### src/rtl/alu_serial_pkg.sv
// Shared types and helpers for the digit-serial ALU.
package alu_serial_pkg;

    localparam int DIGIT_MAX = 16;

    typedef enum logic [1:0] {
        OP_NONE  = 2'd0,
        OP_AND   = 2'd1,
        OP_XOR   = 2'd2,
        OP_ARITH = 2'd3
    } op_e;

    // Resolve the one-hot-ish op pins with ARITH > XOR > AND priority.
    function automatic op_e op_decode(input logic arith, input logic xr, input logic an);
        if (arith) begin
            return OP_ARITH;
        end else if (xr) begin
            return OP_XOR;
        end else if (an) begin
            return OP_AND;
        end
        return OP_NONE;
    endfunction

endpackage

### src/rtl/alu_serial_digit.sv
// Combinational DIGIT-wide slice: add / xor / and on one digit of the word.
module alu_serial_digit
    import alu_serial_pkg::*;
#(
    parameter int DIGIT = 1
) (
    input  logic [DIGIT-1:0] x_i,
    input  logic [DIGIT-1:0] y_i,
    input  logic             c_i,
    input  op_e              op_i,
    output logic [DIGIT-1:0] sum_o,
    output logic             c_out_o,
    output logic             c_into_msb_o
);

    logic [DIGIT:0] add_w;

    assign add_w = {1'b0, x_i} + {1'b0, y_i} + {{DIGIT{1'b0}}, c_i};

    // Select the digit result; carries are only meaningful for ARITH.
    always_comb begin
        sum_o        = '0;
        c_out_o      = 1'b0;
        c_into_msb_o = 1'b0;
        case (op_i)
            OP_ARITH: begin
                sum_o        = add_w[DIGIT-1:0];
                c_out_o      = add_w[DIGIT];
                // The MSB sum bit is x^y^cin, so cin is recovered without a second adder.
                c_into_msb_o = add_w[DIGIT-1] ^ x_i[DIGIT-1] ^ y_i[DIGIT-1];
            end
            OP_XOR:  sum_o = x_i ^ y_i;
            OP_AND:  sum_o = x_i & y_i;
            default: sum_o = '0;
        endcase
    end

endmodule

### src/rtl/alu_serial.sv
// Digit-serial ALU: framed words, LSB digit first, 2-cycle pipeline, carry loop
// closed in stage 2 so back-to-back digits see the previous digit's carry.
module alu_serial
    import alu_serial_pkg::*;
#(
    parameter int DIGIT = 1
) (
    input  logic             clk,
    input  logic             rst_n,
    input  logic             in_valid,
    input  logic             in_first,
    input  logic             in_last,
    input  logic [DIGIT-1:0] X,
    input  logic [DIGIT-1:0] Y,
    input  logic             Carry_in,
    input  logic             Cmpl_X,
    input  logic             Cmpl_Y,
    input  logic             Op_XOR,
    input  logic             Op_AND,
    input  logic             Op_ARITH,
    output logic             out_valid,
    output logic             out_last,
    output logic [DIGIT-1:0] Sum,
    output logic             Carry_out,
    output logic             Overflow,
    output logic             Zero
);

    // Word controls latched on the first digit
    logic cin_lat_q, cin_lat_d;
    logic cmplx_lat_q, cmplx_lat_d;
    logic cmply_lat_q, cmply_lat_d;
    op_e  op_lat_q, op_lat_d;
    logic open_q, open_d;

    // Stage 1
    logic             vld_p1_q, vld_p1_d;
    logic             first_p1_q, first_p1_d;
    logic             last_p1_q, last_p1_d;
    logic             cin_p1_q, cin_p1_d;
    op_e              op_p1_q, op_p1_d;
    logic [DIGIT-1:0] x_p1_q, x_p1_d;
    logic [DIGIT-1:0] y_p1_q, y_p1_d;

    // Stage 2 and the carry / zero loop
    logic             carry_q, carry_d;
    logic             zacc_q, zacc_d;
    logic             vld_p2_q, vld_p2_d;
    logic             last_p2_q, last_p2_d;
    logic [DIGIT-1:0] sum_p2_q, sum_p2_d;
    logic             co_p2_q, co_p2_d;
    logic             ov_p2_q, ov_p2_d;
    logic             z_p2_q, z_p2_d;

    logic             start_w;
    logic             accept_w;
    logic             cmplx_w;
    logic             cmply_w;
    logic             c_use_w;
    logic [DIGIT-1:0] sum_w;
    logic             cout_w;
    logic             cmsb_w;
    logic             zero_w;
    logic             arith_w;

    // Input framing: capture controls on in_first, drop digits outside a word.
    always_comb begin
        start_w     = in_valid & in_first;
        accept_w    = in_valid & (in_first | open_q);
        cin_lat_d   = cin_lat_q;
        cmplx_lat_d = cmplx_lat_q;
        cmply_lat_d = cmply_lat_q;
        op_lat_d    = op_lat_q;
        if (start_w) begin
            cin_lat_d   = Carry_in;
            cmplx_lat_d = Cmpl_X;
            cmply_lat_d = Cmpl_Y;
            op_lat_d    = op_decode(Op_ARITH, Op_XOR, Op_AND);
        end
        open_d     = accept_w ? ~in_last : open_q;
        cmplx_w    = start_w ? Cmpl_X : cmplx_lat_q;
        cmply_w    = start_w ? Cmpl_Y : cmply_lat_q;
        vld_p1_d   = accept_w;
        first_p1_d = in_first;
        last_p1_d  = in_last;
        cin_p1_d   = cin_lat_d;
        op_p1_d    = op_lat_d;
        x_p1_d     = X ^ {DIGIT{cmplx_w}};
        y_p1_d     = Y ^ {DIGIT{cmply_w}};
    end

    // Latched word controls and stage-1 control flops.
    always_ff @(posedge clk or negedge rst_n) begin
        if (!rst_n) begin
            cin_lat_q   <= 1'b0;
            cmplx_lat_q <= 1'b0;
            cmply_lat_q <= 1'b0;
            op_lat_q    <= OP_NONE;
            open_q      <= 1'b0;
            vld_p1_q    <= 1'b0;
            first_p1_q  <= 1'b0;
            last_p1_q   <= 1'b0;
            cin_p1_q    <= 1'b0;
            op_p1_q     <= OP_NONE;
        end else begin
            cin_lat_q   <= cin_lat_d;
            cmplx_lat_q <= cmplx_lat_d;
            cmply_lat_q <= cmply_lat_d;
            op_lat_q    <= op_lat_d;
            open_q      <= open_d;
            vld_p1_q    <= vld_p1_d;
            first_p1_q  <= first_p1_d;
            last_p1_q   <= last_p1_d;
            cin_p1_q    <= cin_p1_d;
            op_p1_q     <= op_p1_d;
        end
    end

    // Stage-1 operand data; qualified downstream by vld_p1_q so no reset needed.
    always_ff @(posedge clk) begin
        x_p1_q <= x_p1_d;
        y_p1_q <= y_p1_d;
    end

    // ---- stage 1 / stage 2 boundary ----

    assign c_use_w = first_p1_q ? cin_p1_q : carry_q;

    alu_serial_digit #(
        .DIGIT(DIGIT)
    ) u_digit (
        .x_i          (x_p1_q),
        .y_i          (y_p1_q),
        .c_i          (c_use_w),
        .op_i         (op_p1_q),
        .sum_o        (sum_w),
        .c_out_o      (cout_w),
        .c_into_msb_o (cmsb_w)
    );

    // Carry loop, zero accumulation and status generation for the last digit.
    always_comb begin
        arith_w   = (op_p1_q == OP_ARITH);
        zero_w    = (first_p1_q | zacc_q) & (sum_w == '0);
        carry_d   = carry_q;
        zacc_d    = zacc_q;
        if (vld_p1_q) begin
            carry_d = arith_w & cout_w;
            zacc_d  = last_p1_q ? 1'b1 : zero_w;
        end
        vld_p2_d  = vld_p1_q;
        last_p2_d = vld_p1_q & last_p1_q;
        sum_p2_d  = vld_p1_q ? sum_w : '0;
        co_p2_d   = vld_p1_q & last_p1_q & arith_w & cout_w;
        ov_p2_d   = vld_p1_q & last_p1_q & arith_w & (cout_w ^ cmsb_w);
        z_p2_d    = vld_p1_q & last_p1_q & zero_w;
    end

    // Stage-2 output and loop registers.
    always_ff @(posedge clk or negedge rst_n) begin
        if (!rst_n) begin
            carry_q   <= 1'b0;
            zacc_q    <= 1'b1;
            vld_p2_q  <= 1'b0;
            last_p2_q <= 1'b0;
            sum_p2_q  <= '0;
            co_p2_q   <= 1'b0;
            ov_p2_q   <= 1'b0;
            z_p2_q    <= 1'b0;
        end else begin
            carry_q   <= carry_d;
            zacc_q    <= zacc_d;
            vld_p2_q  <= vld_p2_d;
            last_p2_q <= last_p2_d;
            sum_p2_q  <= sum_p2_d;
            co_p2_q   <= co_p2_d;
            ov_p2_q   <= ov_p2_d;
            z_p2_q    <= z_p2_d;
        end
    end

    assign out_valid = vld_p2_q;
    assign out_last  = last_p2_q;
    assign Sum       = sum_p2_q;
    assign Carry_out = co_p2_q;
    assign Overflow  = ov_p2_q;
    assign Zero      = z_p2_q;

endmodule

### config.mk
export PLATFORM = asap7
export DESIGN_NAME = alu_serial
export DESIGN_NICKNAME = d
export VERILOG_FILES = /design/src/rtl/alu_serial_pkg.sv /design/src/rtl/alu_serial_digit.sv /design/src/rtl/alu_serial.sv
export SDC_FILE = /design/constraint.sdc
export NUM_CORES = 1
export LEC_CHECK = 0
export BUFFER_PORTS_ARGS = -buffer_cell BUFx2_ASAP7_75t_R
export CAP_MARGIN = 20
export CELL_PAD_IN_SITES_DETAIL_PLACEMENT = 1
export CELL_PAD_IN_SITES_GLOBAL_PLACEMENT = 1
export CORE_ASPECT_RATIO = 0.8
export CORE_UTILIZATION = 47
export CORNER = TC
export DETAILED_ROUTE_END_ITERATION = 16
export PLACE_DENSITY = 0.86
export SETUP_SLACK_MARGIN = 20.0
export SYNTH_ARGS = -nofsm -noshare
export SYNTH_HDL_FRONTEND = slang
export SYNTH_SLANG_ARGS = --single-unit
### constraint.sdc
# times in ps, capacitances in fF
create_clock -name clk -period 400 [get_ports clk]
set_input_delay 80 -clock clk [delete_from_list [all_inputs] [get_ports clk]]
set_output_delay 80 -clock clk [all_outputs]
set_load 2 [all_outputs]
Word-level counts from Yosys, hierarchy flattened
Index checks and enable logic that the tools add are counted.

Bits in registers: 19. Input port bits: 13. Output and inout port bits: 6. Logic and storage cells: 61.

$add $sub $neg: 2. Equality and inequality tests: 3. Multiplexer cells: 18. Bitwise gates (word level): 20.

Operators by type and width (count): two-way mux 1 bit (12); bitwise AND 1 bit (10); two-way mux 2 bit (5); bitwise XOR 1 bit (6); equality test 2 bit (second input constant) (2); one-hot mux 1 bit (3 select lines) (1); adder 1 x 1 -> 2 bit (1); adder 2 x 1 -> 2 bit (1); equality test 2 x 1 -> 1 bit (second input constant) (1); inverter 1 bit (2); OR 1 bit (2).

Longest topological paths before layout
Gate-level depths: netlist of the first run.

Depth in word-level cells: 7. Mapped depth: 7. Mapped depth without buffers: 7.

Cells and area by module
From an unflattened synthesis of the first run, not the netlist that was laid out.

Cells, all modules: 90. Area, all modules: 13.020 um^2.

Modules (own cells, without submodules): alu_serial (instances 1, cells each 78, area an instance 11.926 um^2, seq. area each 7.028 um^2); alu_serial_digit (instances 1, cells each 12, area an instance 1.094 um^2, seq. area each 0.000 um^2).

Least setup slack after synthesis of the first run
Ideal clock, no wire load.

Path type: flip-flop to flip-flop. From: reg first_p1_q. To: reg zacc_q. Library setup time: 27.9 ps. Arrival: 256.1 ps. Data required time: 372.1 ps. Slack: 116.0 ps. Cell stages (with the launch flop): 8. Buffers on the path: 0. Clock period less this slack: 284.0 ps. Path through: DFFASRHQNx1 AND2x2 AO21x2 FAx1 NOR2x1 AO211x2 AOI21x1 AOI22x1.

Longest elaborated chain between the ends: 6. Elaborated cells between the ends (all ways): 7. Those cells by class: add/sub (1); mux (3); bitwise (3).

RTL lines: start, declared (line alu_serial.sv:38) `logic first_p1_q, first_p1_d;`; start signal, assigned (line alu_serial.sv:112) `first_p1_q <= first_p1_d;`; two-way mux 1 bit (line alu_serial.sv:127) `assign c_use_w = first_p1_q ? cin_p1_q : carry_q;`; adder 2 x 1 -> 2 bit (line alu_serial_digit.sv:18) `assign add_w = {1'b0, x_i} + {1'b0, y_i} + {{DIGIT{1'b0}}, c_i};`; one-hot mux 1 bit (3 select lines) (line alu_serial_digit.sv:25) `case (op_i)`; inverter 1 bit (line alu_serial.sv:144) `zero_w = (first_p1_q | zacc_q) & (sum_w == '0);`; bitwise AND 1 bit * (line alu_serial.sv:144); two-way mux 1 bit * (line alu_serial.sv:149) `zacc_d = last_p1_q ? 1'b1 : zero_w;`; end signal, assigned (line alu_serial.sv:172) `zacc_q <= zacc_d;`; end, declared (line alu_serial.sv:47) `logic zacc_q, zacc_d;`.

Mark *: on every way between the ends. The rest lies on a longest branch, timed or not. A chain may end at the register's enable or synchronous reset.

Final worst setup path of the first run
Same ends and word-level chain as after synthesis.

==> impl_results.md, run 1 <==
* Pwr dens at 7950 nW/um^2
* CP Class: reg2reg
* Placed cells at 134
* Fin. max-slew vios at 0
* Worst path slowest cell: DFFASRHQNx1
* Antenna cells at 0
* Via density at slightly above 5
* Die area at 49.8 sq um
* M2 wire length at 55 microns
* Post-layout minimum cycle time at 295 ps
* Synthesized area at approximately 12 sq um
* Largest net degree at the start of global routing at 18
* Reg clk slew, reported paths at between 30 and 40 ps
* Final setup vio count at 0
* Die X at 7.65 microns
* Worst Hold Class: in2reg
* Die H at 6.52 microns
* CTS buffer count at 3
* Simple-Gate Fraction of Synth Area at 0.129
* CTS max path bufs at 2
* Share of cells above drive strength 1 at 0.302
* Worst-case vdd ir drop at 0.00311 V
* Number of port buffers at 18
* Initial DRC Count at 15
* Sw Ratio at 0.325
* Syn avg cell area at ~0.17 sq um
* Largest register FFs at 2
* NumNets Final at 121
* CP delay by family, top: compound AO/OA/AOI/OAI gates
* Remaining DRCs at 0
* Fillers at 187
* Row Count at 16
* Startpoint Class: flop
* Starting Density at 0.494
* Register area at 7.03 sq um
* CTS tree: built
* M3 wire length at 95 microns
* Clk_skew at 3.82 ps
* Tot GR Track Use at 0.0527
* #FFs+latches synth at 19
* Crit share post-route at 0.737
* Largest family of logic cells by synthesized area: compound AO/OA/AOI/OAI gates
* Multi-input logic area at between 4 and 5 sq um
* Io pins at 19
* Distinct cells, synth at 22
* Routed WL per cell at 1.32 microns
* Post-synthesis xor/xnor area fraction at 0.0584
* DRT Pass-1 Iters at 2
* Post-Synthesis Cells at 69
* NetSw at between 30 and 40 uW
* First-pass GRT wire length at 316 microns
* Leak at 0.00850 uW
* Share of the synthesized area in the top cell type at 0.538
* M4 wire length at between 15 and 20 microns
* Crit path arrival time at ~320 ps
* Worst-path cell chain: AND2x2 -> AO21x2 -> FAx1 -> NOR2x1 -> AO211x2 -> AOI21x1 -> AOI22x1
* PostCTS Resize Cnt at 0
* P_int at 80.3 uW
* CTS root buffer: BUFx2
* Commonest non-fill, non-tap cell in the layout: BUFx2
* Post-Layout Cell Count at 138
* Worst slew pin tran at 76.8 ps
* DRT antenna net count at 0
* Register area share after synthesis at 0.586
* CP max stage delay at 77 ps
* Area growth, synth to finish at 24.8%
* Status: complete, no violations
* Final HPWL DP at 151 microns
* Drt total wl at 182 microns
* Combinational power share at 0.258
* Number of global-route vias before repair at 747
* Post-CTS setup buffer count at 0
* Final hold violations at 0
* CTS sink cnt at 19
* RePlAce Congestion at 0.470
* Vias at 705
* Critical Path Fanout Max at 4
* Share of total power in sequential cells at 0.516
* Worst-skew pair later-pin latency at 45 ps
* Number of max-cap violations at 0
* Achievable Freq at about 3400 MHz
* Yosys warnings at 1
* Total grt overflow at 0
* Top reg by flops: op_p1_q
* TNS Setup at 0 ps
* Adder-Cell Fraction of Synth Area at 0.0170
* Clk network pwr share at 0.226
* H-tree Lvls at 1
* Final Util at 0.617
* Data required time at the worst endpoint at 430 ps
* Setup crit end kind: flop
* Slew HR at 0.760
* Top sig layer: M5
* WP buf/inv at 0
* Most frequent cells in the layout: BUFx2, DFFASRHQNx1, TIEHIx1, INVx1, OA21x2
* Complex-gate fraction of the synthesized area at 0.136
* Yosys top cell by area: DFFASRHQNx1
* RSZ-0062 raised after global routing: false
* Top cells by area, synth: DFFASRHQNx1, DFFHQNx1, INVx1
* Core area at 24.3 sq um
* Hold Buf Count CTS at 0
-- layer usage --
layer | vias to the layer above | GRT usage
M1 | 265 | -
M6 | 0 | 0
M2 | 393 | 0.0882
M7 | - | 0
M5 | 0 | 0.0355
M3 | 35 | 0.111
M4 | 12 | 0.0250
-- logic make-up after synthesis --
group / count (synthesis)
adders and majority gates: 1
buffers and inverters: 14
xor gates and xnor gates: 4
DFF: 19
AOI/OAI and AO/OA: 14
other: 1
and+or+nand+nor: 16
-- worst reg2reg max path, stage delays in order, from the launching register on --
cell	delay [ps]
DFFASRHQNx1	77
AND2x2	30
AO21x2	30
FAx1	65
NOR2x1	17
AO211x2	29
AOI21x1	14
AOI22x1	17
-- final timing paths --
check                                      from                   to  slack (ps)  cells past startpoint
max                        first_p1_q$_DFF_PN0_   zacc_q$_DFFE_PN1P_         105                      7
min                                     in_last  last_p1_q$_DFF_PN0_          33                      1
max reg2reg                first_p1_q$_DFF_PN0_   zacc_q$_DFFE_PN1P_         105                      7
min reg2reg                 last_p1_q$_DFF_PN0_   zacc_q$_DFFE_PN1P_          59                      1
max in group asynchronous                 rst_n   zacc_q$_DFFE_PN1P_         318                      1
min in group asynchronous                 rst_n   open_q$_DFFE_PN0P_          35                      1
-- cell type report --
cell class,count,share of cell area
Timing Repair Buffer,18,0.0877
Tap cell,32,0.0624
Multi-Input combinational cell,35,0.273
Tie cell,17,0.0497
Sequential cell,19,0.470
Inverter,13,0.0380
Clock buffer,4,0.0195
-- stage by stage --
step           setup slack, ps  hold WS (ps)  total power [uW]  cell area [sq um]
6_report                   105          32.8               119               15.0
5_1_grt                   96.3          29.2               124               15.0
4_1_cts                    104          32.2               120               15.0
3_5_place_dp               103          60.4              93.9               14.7
3_3_place_gp               113          59.0              92.9               14.7
2_1_floorplan              116          53.3              86.8               12.7
-- cells in the mapped netlist, drive strengths merged --
cell type / instances
DFFHQN: 2
XOR2: 2
AND3: 3
AND2: 1
AO211: 1
NAND2: 6
AO21: 4
OR3: 1
BUF: 1
AND4: 1
AOI21: 2
FA: 1
DFFASRHQN: 17
OA21: 5
NOR2: 3
AOI22: 2
INV: 13
XNOR2: 2
TIEHI: 1
OR4: 1
-- power groups by stage --
stage,Clock (uW),Sequential [uW],Combinational (uW)
2_1_floorplan,0,62.2,24.6
3_3_place_gp,0,62.8,30.1
3_5_place_dp,0,63.0,30.9
4_1_cts,27.3,61.5,30.9
5_1_grt,29.2,62.0,32.5
6_report,26.9,61.4,30.7
Note: power is estimated with default switching activity, not from simulation.
==> run 2: changes to the inputs <==
- CORE_UTILIZATION: 47 -> 39
- PLACE_DENSITY: 0.86 -> 0.76
- clock period: 400 -> 250 ps (I/O delays scaled with it)
==> impl_results.md, run 2 (synthesis results as in run 1) <==
* Reg clk slew, reported paths at 34 ps
* Initial DRC Count at 15
* Crit path arrival time at 314 ps
* Startpoint Class: flop
* Final HPWL DP at around 160 microns
* RSZ-0062 raised after global routing: true
* Row Count at 18
* Status: finished with violations
* RePlAce Congestion at 0.472
* Antenna cells at 0
* Top reg by flops: op_p1_q
* Area growth, synth to finish at 31.1%
* CTS max path bufs at 2
* Commonest non-fill, non-tap cell in the layout: BUFx2
* Multi-input logic area at a little over 4 sq um
* Crit share post-route at 1.15
* CP Class: reg2reg
* CTS tree: built
* WP buf/inv at 0
* Clk_skew at between 5 and 6 ps
* First-pass GRT wire length at around 330 microns
* DRT Pass-1 Iters at 2
* Worst Hold Class: in2async
* Worst-skew pair later-pin latency at 46 ps
* CTS buffer count at 3
* Most frequent cells in the layout: BUFx2, DFFASRHQNx1, TIEHIx1, INVx1
* Worst path slowest cell: DFFASRHQNx1
* Remaining DRCs at 0
* Fillers at around 210
* Routed WL per cell at 1.25 microns
* Critical path depth at 7
* Final Util at 0.525
* Total power at 209 uW
* Register area at between 7 and 8 sq um
* Starting Density at 0.401
* Post-Layout Inst Area at roughly 16 sq um
* Tot GR Track Use at 0.0458
* PostCTS Resize Cnt at 0
* Number of global-route vias before repair at 800
* Data required time at the worst endpoint at 276 ps
* Final hold violations at 0
* H-tree Lvls at 1
* Share of cells above drive strength 1 at 0.339
* Post-layout minimum cycle time at approximately 290 ps
* Drt total wl at 185 microns
* Worst-case vdd ir drop at 0.00275 V
* Slew HR at 0.768
* Pwr dens at 13,300 nW/um^2
* Achievable Freq at 3470 MHz
* Number of port buffers at 18
* Worst slew pin tran at 74.4 ps
* Core area at 29.9 sq um
* Die H at 6.96 microns
* Die X at 8.20 microns
* NumNets Final at 127
* Failing checks: setup timing
* Largest register FFs at 2
* Placed cell areas at about 15 sq um
* Io pins at 19
* Critical Path Fanout Max at 3
* Setup crit end kind: flop
* DRT antenna net count at 0
* CP max stage delay at 70 ps
* Fin. max-slew vios at 0
* Leak at 0.00933 uW
* R2r worst-path depth at 7
* CTS root buffer: BUFx2
* Total grt overflow at 0
* Die area at 57.0 sq um
* Via density at 4.73
* Number of max-cap violations at 0
* CTS sink cnt at 19
* Worst-path cell chain: AND2x2 -> AO21x2 -> FAx1 -> NOR2x1 -> AO211x2 -> AOI21x1 -> AOI22x1
* Vias at 700
* CP delay by family, top: compound AO/OA/AOI/OAI gates
* Final worst setup slack at -37.9 ps
* Largest net degree at the start of global routing at 18
* Final setup vio count at 3
run 2: changes by cell type in the layout (fill, tap and decap cells not counted):
cell    previous run  this run
BUFx3              0         5
BUFx10             0         1
run 2: final timing paths:
| kind | start | to | slack [ps] |
|---|---|---|---|
| worst max-delay path | first_p1_q$_DFF_PN0_ | zacc_q$_DFFE_PN1P_ | -38 |
| worst min-delay path | rst_n | cmplx_lat_q$_DFF_PN0_ | 4 |
| worst max register to register | first_p1_q$_DFF_PN0_ | zacc_q$_DFFE_PN1P_ | -38 |
| worst min register to register | open_q$_DFFE_PN0P_ | open_q$_DFFE_PN0P_ | 59 |
| max in group asynchronous | rst_n | zacc_q$_DFFE_PN1P_ | 198 |
| min in group clk | in_first | first_p1_q$_DFF_PN0_ | 4 |
run 2: through the flow:
step,hold slack (ps),setup slack (ps),cells,TNS [ps]
after detailed placement,58.0,-34.8,142,-66.9
after floorplan,23.3,-34.0,85,-64.0
final,3.89,-37.9,148,-83.4
after global routing,0.740,-51.3,148,-124
after CTS,0.741,-37.7,147,-82.8
after global placement,57.7,-27.4,142,-49.4
run 2: metal layers:
metal	routed length, microns	GRT usage
M7	0	0
M6	0	0
M5	10	0.0198
M4	14	0.0291
M3	95	0.102
M2	65	0.0735
run 2: timing repair:
item / in CTS / in global routing
endpoints found under the hold margin: 0 / 1
setup endpoints to repair: 5 / 6
setup buffers: 1 / 0
pin swaps: 1 / 0
hold buffers: 0 / 1
run 2: final cells by class:
cell class	instances	area share
multi-input cells	35	0.260
inverters	13	0.0362
repair buffers	24	0.116
flip-flops and latches	19	0.447
tie cells	17	0.0473
well taps	36	0.0668
clock buffers	4	0.0269
run 2: report_power, final:
group | internal [uW] | switching [uW]
registers | 87.4 | 10.0
clock network | 29.1 | 27.2
logic | 29.5 | 26.3
==> run 3: changes to the inputs <==
- RECOVER_POWER: default -> 100
==> impl_results.md, run 3 (synthesis results as in run 1) <==
* Worst slew pin tran at 109 ps
* First-pass GRT wire length at 328 microns
* Via density at 4.71
* R2r worst-path depth at 7
* CTS sink cnt at 19
* Share of cells above drive strength 1 at 0.330
* Critical Path Fanout Max at 3
* Reg clk slew, reported paths at roughly 34 ps
* Worst Hold Class: in2reg
* Final HPWL DP at 155 microns
* Io pins at 19
* RePlAce Congestion at 0.472
* Die X at 8.20 microns
* H-tree Lvls at 1
* Crit path from: first_p1_q$_DFF_PN0_
* Leak at 0.00927 uW
* Fin. max-slew vios at 0
* Slew HR at 0.658
* Setup crit end kind: flop
* Total power at 209 uW
* Worst-skew pair later-pin latency at approximately 46 ps
* Crit path arrival time at 314 ps
* R2R setup slack at -38 ps
* Number of port buffers at 18
* Routed WL per cell at 1.24 microns
* Die area at 57.0 sq um
* Antenna cells at 0
* Drt total wl at 184 microns
* End of the worst register-to-register path: zacc_q$_DFFE_PN1P_
* NumNets Final at 127
* CTS buffer count at 3
* Worst r2r src: first_p1_q$_DFF_PN0_
* Startpoint Class: flop
* Final hold violations at 0
* Data required time at the worst endpoint at 276 ps
* Crit share post-route at 1.15
* Final worst setup slack at -38.3 ps
* Post-layout minimum cycle time at 288 ps
* Row Count at 18
* Die H at 6.96 microns
* Remaining DRCs at 0
* RSZ-0062 raised after global routing: true
* Number of max-cap violations at 0
* Area growth, synth to finish at 30.7%
* Placed cells at between 100 and 150
* Worst-case vdd ir drop at 0.00274 V
* DRT Pass-1 Iters at 2
* Status: finished with violations
* Most frequent cells in the layout: BUFx2, DFFASRHQNx1, TIEHIx1, INVx1
* Core area at 29.9 sq um
* CTS root buffer: BUFx2
* PostCTS Resize Cnt at 0
* CP Class: reg2reg
* CTS tree: built
* CTS max path bufs at 2
* Failing checks: setup timing
* Starting Density at 0.401
* Crit path to: zacc_q$_DFFE_PN1P_
* Final setup vio count at 3
* Number of global-route vias before repair at 800
* Vias at 697
* DRT antenna net count at 0
* Tot GR Track Use at 0.0458
* Achievable Freq at 3470 MHz
* Clk_skew at approximately 5.3 ps
* Initial DRC Count at 15
* Commonest non-fill, non-tap cell in the layout: BUFx2
* Largest net degree at the start of global routing at 18
* Largest register FFs at 2
* Total grt overflow at 0
* Top reg by flops: op_p1_q
* Post-Layout Cell Count at 148
* Pwr dens at roughly 13,000 nW/um^2
run 3: how the worst min path moves through the flow:
stage / startpoint / endpoint / cells past startpoint
5_1_grt: in_first / first_p1_q$_DFF_PN0_ / 1
3_3_place_gp: in_last / last_p1_q$_DFF_PN0_ / 1
4_1_cts: in_last / last_p1_q$_DFF_PN0_ / 1
6_report: in_first / first_p1_q$_DFF_PN0_ / 1
2_1_floorplan: rst_n / zacc_q$_DFFE_PN1P_ / 0
3_5_place_dp: in_last / last_p1_q$_DFF_PN0_ / 1
run 3: worst max-delay path, cell delays in order (launching register included):
cell and delay [ps]:
DFFASRHQNx1 70, AND2x2 27, AO21x2 28, FAx1 67, NOR2x1 17, AO211x2 29
AOI21x1 14, AOI22x1 17
run 3: cell type report:
type                       instances  area, sq um
inverter                          13        0.569
clock buffer                       4        0.423
timing repair buffer              24         1.82
fill                             214         14.3
tie                               17        0.744
multi-input combinational         35         4.02
tap                               36         1.05
sequential                        19         7.03
run 3: stage by stage:
step,cell area [sq um],setup WS [ps],setup TNS [ps],utilization,hold slack (ps)
2_1_floorplan,12.7,-34.0,-64.0,-,23.3
3_3_place_gp,15.1,-27.4,-49.4,0.506,57.7
3_5_place_dp,15.1,-34.8,-66.9,0.506,58.0
4_1_cts,15.6,-37.7,-82.8,0.523,0.741
5_1_grt,15.7,-51.3,-124,0.523,-0.779
6_report,15.7,-38.3,-84.6,0.523,2.37
run 3: repair_timing:
item                                    CTS  global route
pin swaps                                 1             0
cloned                                    0             0
setup buffers                             1             0
hold buffers                              0             1
endpoints found under the setup margin    5             6
endpoints found under the hold margin     0             1
run 3: power breakdown:
group          total [uW]  switching, uW  internal [uW]
registers            97.4           10.0           87.4
logic                55.5           26.1           29.4
clock network        56.2           27.1           29.1
run 3: routing by layer:
layer,up-vias,GRT usage,wire [microns],part of all wire
M1,277,-,-,-
M2,385,0.0735,64,0.35
M3,27,0.102,94,0.51
M4,8,0.0291,15,0.082
M5,0,0.0198,10,0.054
M6,0,0,0,0
M7,-,0,0,0
